[config.mk]
export PLATFORM = asap7
export DESIGN_NAME = sfifo_fill_burst
export DESIGN_NICKNAME = d
export VERILOG_FILES = /design/src/rtl/sfifo_pkg.sv /design/src/rtl/sfifo_sticky.sv /design/src/rtl/sfifo_fill_burst.sv
export SDC_FILE = /design/constraint.sdc
export NUM_CORES = 1
export LEC_CHECK = 0
export BUFFER_PORTS_ARGS = -buffer_cell BUFx2_ASAP7_75t_R
export CORE_ASPECT_RATIO = 0.9
export CORE_MARGIN = 1
export CORE_UTILIZATION = 60
export CORNER = WC
export CTS_CLUSTER_SIZE = 10
export DETAILED_ROUTE_END_ITERATION = 16
export PLACE_DENSITY = 0.85
export REMOVE_ABC_BUFFERS = 1
export SYNTH_ARGS = -nofsm -noshare
export SYNTH_HDL_FRONTEND = slang
export SYNTH_SLANG_ARGS = --single-unit
[constraint.sdc]
# times in ps, capacitances in fF
create_clock -name i_clk -period 1965 [get_ports i_clk]
set_input_delay 98.25 -clock i_clk [delete_from_list [all_inputs] [get_ports i_clk]]
set_output_delay 98.25 -clock i_clk [all_outputs]
set_load 5 [all_outputs]
[src/rtl/sfifo_pkg.sv]
// Shared types and helpers for the burst-capable FIFO occupancy tracker.
// Provides the clamp helper, the registered flag bundle and the fill-width helper.
// Pure declarations: no logic, no latency, no backpressure of its own.
package sfifo_pkg;

  // Registered status flags derived from the next fill level.
  typedef struct packed {
    logic full;
    logic empty;
    logic almost_full;
    logic almost_empty;
  } flags_t;

  // Flag values held while in reset: FIFO is empty.
  localparam flags_t C_FLAGS_RST = '{full: 1'b0, empty: 1'b1,
                                     almost_full: 1'b0, almost_empty: 1'b1};

  // Smaller of two counts; used to clamp requests against data and space.
  function automatic int unsigned f_min(input int unsigned a, input int unsigned b);
    return (a < b) ? a : b;
  endfunction

  // Fill-level width for a given depth: must be able to hold depth itself.
  function automatic int C_FILLW(input int depth);
    return $clog2(depth) + 1;
  endfunction

endpackage

[src/rtl/sfifo_sticky.sv]
// Sticky error bit: latches on set, cleared on request, set beats clear.
// Latency: one cycle from set/clear to output.
// No backpressure; samples set/clear every cycle.
module sfifo_sticky
  import sfifo_pkg::*;
(
  input  logic i_clk,
  input  logic i_rst_n,
  input  logic i_set,
  input  logic i_clr,
  output logic o_q
);

  logic r_q;

  // Latch the error; a coincident clear must not hide a fresh event.
  always_ff @(posedge i_clk or negedge i_rst_n) begin
    if (!i_rst_n) begin
      r_q <= 1'b0;
    end else if (i_set) begin
      r_q <= 1'b1;
    end else if (i_clr) begin
      r_q <= 1'b0;
    end
  end

  assign o_q = r_q;

endmodule

[src/rtl/sfifo_fill_burst.sv]
// Occupancy tracker and flag generator for a FIFO taking multi-entry push/pop bursts.
// Latency: accepted counts are combinational; fill, flags and error pulses one cycle.
// Backpressure: requests are clamped to available data/space; the excess raises a pulse.
module sfifo_fill_burst
  import sfifo_pkg::*;
#(
  parameter  int G_FWFT      = 0,
  parameter  int G_MEMDEPTH  = 1024,
  parameter  int G_MAXBURST  = 4,
  localparam int G_ADDRWIDTH = $clog2(G_MEMDEPTH),
  localparam int G_CNTWIDTH  = $clog2(G_MAXBURST + 1)
) (
  input  logic                  i_clk,
  input  logic                  i_rst_n,
  input  logic [G_CNTWIDTH-1:0] i_wr_cnt,
  input  logic [G_CNTWIDTH-1:0] i_rd_cnt,
  input  logic [G_ADDRWIDTH:0]  i_af_thresh,
  input  logic [G_ADDRWIDTH:0]  i_ae_thresh,
  input  logic                  i_clr_sticky,
  output logic [G_CNTWIDTH-1:0] o_wr_acc,
  output logic [G_CNTWIDTH-1:0] o_rd_acc,
  output logic [G_ADDRWIDTH:0]  o_fill_level,
  output logic [G_ADDRWIDTH:0]  o_hwm,
  output logic                  o_full,
  output logic                  o_empty,
  output logic                  o_almost_full,
  output logic                  o_almost_empty,
  output logic                  o_overflow,
  output logic                  o_underflow,
  output logic                  o_overflow_sticky,
  output logic                  o_underflow_sticky
);

  // One spare bit above the fill width so space/sum never wrap.
  localparam int FW = C_FILLW(G_MEMDEPTH);
  localparam int XW = FW + 1;

  typedef logic [XW-1:0] ext_t;

  localparam ext_t C_DEPTH = ext_t'(G_MEMDEPTH);

  logic [FW-1:0] r_fill;
  logic [FW-1:0] r_hwm;
  flags_t        r_flags;
  logic          r_empty_dly;
  logic          r_ovf;
  logic          r_udf;

  ext_t          w_wr_req;
  ext_t          w_rd_req;
  ext_t          w_fill;
  ext_t          w_rd_acc;
  ext_t          w_space;
  ext_t          w_wr_acc;
  ext_t          w_fill_nxt;
  flags_t        w_flags_nxt;
  logic [FW-1:0] w_hwm_nxt;
  logic          w_ovf_nxt;
  logic          w_udf_nxt;

  // Out-of-range requests are treated as the largest legal burst.
  assign w_wr_req = ext_t'(f_min(32'(i_wr_cnt), 32'(G_MAXBURST)));
  assign w_rd_req = ext_t'(f_min(32'(i_rd_cnt), 32'(G_MAXBURST)));
  assign w_fill   = ext_t'(r_fill);

  // Reads only see data already stored; writes may reuse space freed by this cycle's reads.
  assign w_rd_acc   = ext_t'(f_min(32'(w_rd_req), 32'(w_fill)));
  assign w_space    = C_DEPTH - w_fill + w_rd_acc;
  assign w_wr_acc   = ext_t'(f_min(32'(w_wr_req), 32'(w_space)));
  assign w_fill_nxt = w_fill - w_rd_acc + w_wr_acc;

  assign w_ovf_nxt = (w_wr_req > w_space);
  assign w_udf_nxt = (w_rd_req > w_fill);

  assign o_wr_acc = G_CNTWIDTH'(w_wr_acc);
  assign o_rd_acc = G_CNTWIDTH'(w_rd_acc);

  // Flags come from the next fill so they line up with the registered fill level.
  always_comb begin
    w_flags_nxt              = C_FLAGS_RST;
    w_flags_nxt.full         = (w_fill_nxt == C_DEPTH);
    w_flags_nxt.empty        = (w_fill_nxt == '0);
    w_flags_nxt.almost_full  = (w_fill_nxt >= ext_t'(i_af_thresh));
    w_flags_nxt.almost_empty = (w_fill_nxt <= ext_t'(i_ae_thresh));
  end

  // Peak tracking; a clear restarts the peak from the level being entered.
  always_comb begin
    w_hwm_nxt = r_hwm;
    if (i_clr_sticky) begin
      w_hwm_nxt = w_fill_nxt[FW-1:0];
    end else if (w_fill_nxt > ext_t'(r_hwm)) begin
      w_hwm_nxt = w_fill_nxt[FW-1:0];
    end
  end

  // Occupancy, flags and one-cycle error pulses.
  always_ff @(posedge i_clk or negedge i_rst_n) begin
    if (!i_rst_n) begin
      r_fill      <= '0;
      r_hwm       <= '0;
      r_flags     <= C_FLAGS_RST;
      r_empty_dly <= 1'b1;
      r_ovf       <= 1'b0;
      r_udf       <= 1'b0;
    end else begin
      r_fill      <= w_fill_nxt[FW-1:0];
      r_hwm       <= w_hwm_nxt;
      r_flags     <= w_flags_nxt;
      r_empty_dly <= r_flags.empty;
      r_ovf       <= w_ovf_nxt;
      r_udf       <= w_udf_nxt;
    end
  end

  sfifo_sticky u_ovf_sticky (
    .i_clk   (i_clk),
    .i_rst_n (i_rst_n),
    .i_set   (w_ovf_nxt),
    .i_clr   (i_clr_sticky),
    .o_q     (o_overflow_sticky)
  );

  sfifo_sticky u_udf_sticky (
    .i_clk   (i_clk),
    .i_rst_n (i_rst_n),
    .i_set   (w_udf_nxt),
    .i_clr   (i_clr_sticky),
    .o_q     (o_underflow_sticky)
  );

  // In FWFT mode the head word needs an extra cycle to reach the output register.
  assign o_empty        = r_flags.empty | ((G_FWFT != 0) & r_empty_dly);
  assign o_full         = r_flags.full;
  assign o_almost_full  = r_flags.almost_full;
  assign o_almost_empty = r_flags.almost_empty;
  assign o_fill_level   = r_fill;
  assign o_hwm          = r_hwm;
  assign o_overflow     = r_ovf;
  assign o_underflow    = r_udf;

endmodule
==> impl_results.md, run 1 <==
* Status: completed
* Sw frac at 49.08%
* Syn. warnings at 1
* Cell area after synthesis at 50.32 sq um
* Num CTS Buffers at 5
* Vias at 4054
* Final hold vios at 0
* First-pass DRT Iterations at 3
* Compound-Gate Fraction of Synth Area at 28.54%
* Setup_tns at 0 ps
* Crit path capture type: register
* Io pins at 67
* Clock power share at 3.6%
* Combinational share of power at 79.9%
* Final setup violation count at 0
* Max-slew violations at 0
* Core box area at 80.45 sq um
* Skew-Pair Late Insertion Delay at 75 ps
* PwrDens at 3676 mW/mm^2
* Setup Skew at 8.075 ps
* Tot Pwr at 208.8 uW
* Final min period at 1454 ps
* Static leakage at 536.0 nW
* Max Freq at 0.6878 GHz
* Antenna Nets Post-Route at 0
* Share of layout cells above drive strength 1 at 39.44%
* Pin count of the biggest net entering global routing at 31
* Synthesized flop and latch total at 30
* # hold bufs at CTS at 0
* Mapped Cells at 415
* CTS tree: done
* RSZ-0062 raised after global routing: no
* Initial Util at 62.54%
* Tcrit/Tclk final at 73.99%
* Worst-path fanout max at 15
* Clock root buffer: BUFx2
* I/O Buffers at 66
* Simple-gate share of the synthesized area at 28.08%
* Wire length on M3 at 524 microns
* Sw Pwr at 102.5 uW
* Post-CTS Repair Setup Buffers at 0
* Ant. Diodes at 0
* Worst slew margin at 33.17%
* Vias in the first global route at 3782
* Routability Congestion at 0.5754
* Drt drc at 0
* Die span in x at 11.65 microns
* Area growth, synth to finish at 12.89%
* CP Launch Type: register
* Internal power at 105.8 uW
* Reg power frac at 16.5%
* CP Data Arrival Time at 1500 ps
* Combinational family with the most area after synthesis: compound AO/OA/AOI/OAI gates
* Vias/cell at 7.252
* GR Overflow Total at 0
* H-tree levels at 2
* Most frequent cells in the layout: BUFx2 (74), INVx1 (59), DFFASRHQNx1 (30), TIEHIx1 (30), OA21x2 (27)
* Clock sink count at 30
* Die Y at 10.69 microns
* Die ar. at 124.5 sq um
* Crit path required time at 2011 ps
* Most common cell after layout, fill and taps aside: BUFx2
* CTS clk-pin slew, worst paths at 47 ps
* CP Class: register to register
* Total track usage at 10.63%
* M2 WL at 376 microns
* Detailed-route wire length per cell at 1.912 microns
* Hold WC Path Type: primary input to async pin
* Final net count at 529
* Share of flip-flops with an asynchronous set or reset at 100.0%
* Synth cell types at 52
* Register area share after synthesis at 22.60%
* M4 wire length at 143 microns
* DRT iter0 DRCs at 69
* Maximum vdd drop at 1.190 mV
* Max Root-Sink Buffers at 2
* Average cell area after synthesis at 0.1212 sq um
* Drt total wl at 1.069 mm
* Top_reg_cell synth: DFFASRHQNx1
* Site Rows at 31
* Slew @ Worst Pin at 213.9 ps
* Adder-cell share of the synthesized area at 3.274%
* Fraction of synthesized cell area in xor and xnor cells at 7.679%
* First-pass GRT wire length at 1.739 mm
* CTS resizes at 0
* Post-layout util at 70.61%
* Max Cap Violations at 0
* HPWL after detailed placement at 863.8 microns
-- cell families (layout without fill, tap and decap cells) --
kind of cell | count (synthesis) | count (layout)
AO/OA/AOI/OAI | 117 | 117
XOR/XNOR | 24 | 24
adder cells (fa/ha/maj) | 12 | 12
buffers and inverters | 85 | 138
flip-flops | 30 | 30
other | 1 | 30
AND/OR/NAND/NOR | 146 | 146
-- metrics by stage --
step | cell area [sq um] | cells | hold WS [ps] | worst slack, ps
floorplan | 49.60 | 423 | 55.41 | 571.4
global placement | 56.29 | 552 | 88.47 | 561.8
detailed placement | 56.29 | 552 | 89.89 | 530.3
CTS | 56.80 | 559 | 56.77 | 517.9
global route | 56.80 | 559 | 54.76 | 456.7
finish | 56.80 | 559 | 54.77 | 511.1
-- metal layers --
layer / up-vias / GRT usage [%] / part of all wire, %
M1: 1565 / - / -
M4: 35 / 3.349 / 13
M2: 2153 / 25.15 / 35
M7: - / 0 / 0
M6: 0 / 0 / 0
M3: 301 / 21.30 / 49
M5: 0 / 1.780 / 2.3
-- state kept, by name, summed over array words and instances, names as in the netlist --
name              count
u_udf_sticky.o_q      1
o_almost_empty        1
o_full                1
o_hwm                11
o_almost_full         1
o_overflow            1
o_fill_level         11
u_ovf_sticky.o_q      1
o_underflow           1
o_empty               1
-- worst paths after layout --
check,from,endpoint,slack [ps],cells after the start
min in group i_clk,i_af_thresh[10],o_almost_full,80,3
worst min-delay path,i_rst_n,o_almost_full,55,1
worst min register to register,o_hwm[5],o_hwm[5],88,1
max in group asynchronous,i_rst_n,o_almost_empty,1815,1
worst max register to register,o_fill_level[3],o_hwm[6],511,23
worst max-delay path,o_fill_level[3],o_hwm[6],511,23
-- layout make-up --
type                       count  area [sq um]
tie                           30         1.312
clock buffer                   7        0.5103
fill                         435         23.65
multi-input combinational    299         34.00
sequential                    30         11.37
tap                           62         1.808
inverter                      64         2.916
timing repair buffer          67         4.884
-- critical path, cell delays in order, from the launching register on --
cell and delay [ps]:
DFFASRHQNx1 180, AND4x1 77, AND4x2 72, OR3x1 49, AO32x1 45, AO221x1 35, OA211x2 49, OR3x1 95
NOR2x1 38, AO21x1 49, NOR2x1 36, OAI21x1 24, FAx1 51, INVx1 41, AO22x2 52, AOI211x1 62
OAI22x1 44, NAND2x1 64, XNOR2x2 69, AND5x1 42, OA31x2 45, OA21x2 60, NOR2x1 79, OA21x2 57
-- synth_stat cells (2+ instances only) --
library cell,count,area share [%]
OAI21x1,9,2.1
OA21x2,27,5.5
INVx2,3,0.35
AND5x1,4,0.93
XOR2x2,4,1.3
OA211x2,6,1.4
BUFx6f,4,1.2
AOI211x1,2,0.70
XNOR2x2,19,6.1
NAND3x1,7,2.2
OA22x2,2,0.58
NOR3x1,2,0.64
BUFx2,8,1.2
OAI22x1,3,0.87
OR3x1,25,4.3
NOR2x1,17,3.0
AO211x2,2,0.93
AOI22x1,2,0.58
AOI21x1,14,3.2
OR2x2,8,1.4
AO221x1,5,1.4
INVx1,59,5.1
OA31x2,5,2.2
AO31x2,4,1.9
AND4x1,6,1.2
BUFx3,8,1.4
AO21x1,26,4.5
AND2x2,15,2.6
AND3x1,24,4.2
AO21x2,4,0.81
MAJx2,11,2.9
NAND2x1,24,4.2
DFFASRHQNx1,30,23
OR4x1,8,1.6
-- power groups by stage --
stage	clock network, mW	registers [mW]	logic, mW
CTS	0.00755	0.0341	0.166
floorplan	0	0.0328	0.143
global route	0.00802	0.0349	0.173
finish	0.00751	0.0344	0.167
detailed placement	0	0.0345	0.166
global placement	0	0.0343	0.163
No activity file was read; power rests on OpenSTA's default activity.
==> inputs of run 2 (changes only) <==
ABC_AREA = 1   (was default)
CORE_UTILIZATION = 54   (was 60)
PLACE_DENSITY = 0.8   (was 0.85)
clock period = 1220 ps   (was 1965 ps; I/O delays follow)
==> run 2 against run 1 <==
- fmax grew 21%
- core utilization down 3.3 points
- synthesized cell count up 38%
- critical path depth grew 8
- die area grew 38%
- count of clock-buffer cells in the layout stayed put
- clock skew is 1.1 ps lower
- flip-flop and latch count unchanged
- critical endpoint unchanged
- largest cell class unchanged
==> impl_results.md, run 2 <==
* Status: completed
* R2r startpoint: o_fill_level[2]
* CTS clk-pin slew, worst paths at 33 ps
* Count leader, synth: INVx1
* Max-slew violations at 0
* CP Data Arrival Time at 1253 ps
* Finished Layout Cells at 808
* Final hold vios at 0
* Vias at 5310
* H-tree levels at 2
* Share of layout cells above drive strength 1 at 36.07%
* CP Class: register to register
* Detailed-route wire length per cell at 1.829 microns
* First-pass DRT Iterations at 3
* Core box area at 119.7 sq um
* M4 wire length at 148 microns
* Average cell area after synthesis at 0.1163 sq um
* Total track usage at 10.37%
* I/O Buffers at 66
* Antenna Nets Post-Route at 0
* Setup Skew at 6.996 ps
* Slowest stage delay, CP at 116 ps
* Worst slew margin at 31.36%
* Critical path origin: o_fill_level[2]
* Most frequent cells in the layout: BUFx2 (115), INVx1 (99), OAI21x1 (68), AOI21x1 (59), NOR2x1 (55)
* Most frequent CP cell: AOI21x1
* DRT iter0 DRCs at 87
* Num CTS Buffers at 5
* Ant. Diodes at 0
* Initial Util at 55.51%
* HPWL after detailed placement at 1.209 mm
* Vias in the first global route at 4965
* Slowest library cell on the worst path: DFFASRHQNx1
* Synth cell types at 42
* Footprint of the multi-input gates at 48.73 sq um
* Worst-path fanout max at 7
* Max Freq at 0.8321 GHz
* Drt total wl at 1.478 mm
* Crit path required time at 1271 ps
* Final setup violation count at 0
* Cell type with the largest total area after synthesis: DFFASRHQNx1
* Reg2reg path depth at 31
* Hold WC Path Type: primary input to async pin
* RSZ-0062 raised after global routing: yes
* Mapped Cells at 571
* Clock root buffer: BUFx4
* CP Launch Type: register
* Top_reg_cell synth: DFFASRHQNx1
* CP bufs+invs at 5
* R2R Setup Slk at 18 ps
* Dpl cell area at 75.01 sq um
* Pin count of the biggest net entering global routing at 31
* Die span in x at 13.69 microns
* Site Rows at 38
* Register area share after synthesis at 17.12%
* GR Overflow Total at 0
* Clock sink count at 30
* Vias/cell at 6.572
* Cell area after synthesis at 66.43 sq um
* Die ar. at 171.4 sq um
* Area growth, synth to finish at 21.27%
* Pre-CTS WS at -29.52 ps
* R2R Path End: o_hwm[6]
* Drt drc at 0
* Top delay family on crit path: compound AO/OA/AOI/OAI gates
* Max Root-Sink Buffers at 2
* Slew @ Worst Pin at 219.7 ps
* Final Worst Setup Slack at 18.15 ps
* M2 WL at 549 microns
* Crit path capture type: register
* Skew-Pair Late Insertion Delay at 80 ps
* Yosys top cell area share at 17.12%
* First-pass GRT wire length at 2.314 mm
* Number of fill cells in the layout at 605
* Inst Count DP at 755
* Share of flip-flops with an asynchronous set or reset at 100.0%
* Tcrit/Tclk final at 98.51%
* Top post-synthesis cells by area: DFFASRHQNx1 (17%), OAI21x1 (12%), AOI21x1 (10%), NAND2x1 (7.5%), NOR2x1 (7.5%)
* Max Cap Violations at 0
* Design Area, Final at 80.55 sq um
* Synthesized flop and latch total at 30
* Io pins at 67
* Final net count at 764
* Final min period at 1202 ps
* Wire length on M3 at 747 microns
* Top sig layer: M5
* Register area at 11.37 sq um
* CTS tree: done
* Syn. warnings at 1
* Synth cell count leaders: INVx1 (101), OAI21x1 (68), AOI21x1 (59), NAND2x1 (57), NOR2x1 (57)
* Die Y at 12.52 microns
* Routability Congestion at 0.5689
* Most common cell after layout, fill and taps aside: BUFx2
## run 2: final cells by class
cell class / instances / area share, %
clock buffers: 7 / 0.8145
well taps: 76 / 2.751
flip-flops and latches: 30 / 14.12
tie cells: 30 / 1.629
repair buffers: 135 / 13.16
multi-input cells: 412 / 60.49
inverters: 118 / 7.041
## run 2: cells by family (layout without fill, tap and decap cells)
logic type                 Yosys count  count (layout)  synth area share, %
xor gates and xnor gates            24              24                5.838
adders and majority gates            8               8                1.690
DFF                                 30              30                17.12
AOI/OAI and AO/OA                  160             160                27.30
buffers and inverters              128             260                10.78
and+or+nand+nor                    220             220                37.20
other                                1              30              0.06585
## run 2: worst max path at each step
stage,depth (start not counted),slack [ps],to
2_1_floorplan,27,-101,o_hwm[6]
3_3_place_gp,25,5,o_hwm[6]
3_5_place_dp,29,-30,o_hwm[6]
4_1_cts,31,4,o_hwm[1]
5_1_grt,31,-17,o_hwm[6]
6_report,31,18,o_hwm[6]
## run 2: layer usage
layer / up-vias / GRT usage, %
M2: 2879 / 24.04
M3: 288 / 21.79
M7: - / 0
M6: 0 / 0
M5: 0 / 1.875
M4: 42 / 2.431
M1: 2101 / -
## run 2: worst register-to-register path, delay by kind of cell (launching register included)
family / cells / stage delay, ps
buf+inv: 5 / 216
fa+ha+maj: 1 / 53
xor+xnor: 2 / 101
simple gates: 8 / 203
flops: 1 / 116
compound gates: 15 / 487
## run 2: what timing repair did
| item | in CTS | in global routing |
|---|---|---|
| resized for setup | 2 | 19 |
| pin swaps | 4 | 32 |
| cloned | 1 | 1 |
| setup buffers | 8 | 37 |
| hold buffers | 0 | 0 |
| setup endpoints to repair | 9 | 11 |
## run 2: through the flow
step / setup TNS (ps) / util, % / hold WS (ps)
4_1_cts: 0 / 64.05 / 19.95
3_3_place_gp: 0 / 62.68 / 100.7
3_5_place_dp: -202.3 / 62.68 / 101.1
2_1_floorplan: -986.4 / - / 18.16
6_report: 0 / 67.31 / 19.01
5_1_grt: -142.1 / 67.31 / 21.82
Power of run 2 is left out: the tool's default activity adds up to more than one toggle a clock period on the data nets, which glitch-free logic cannot reach.
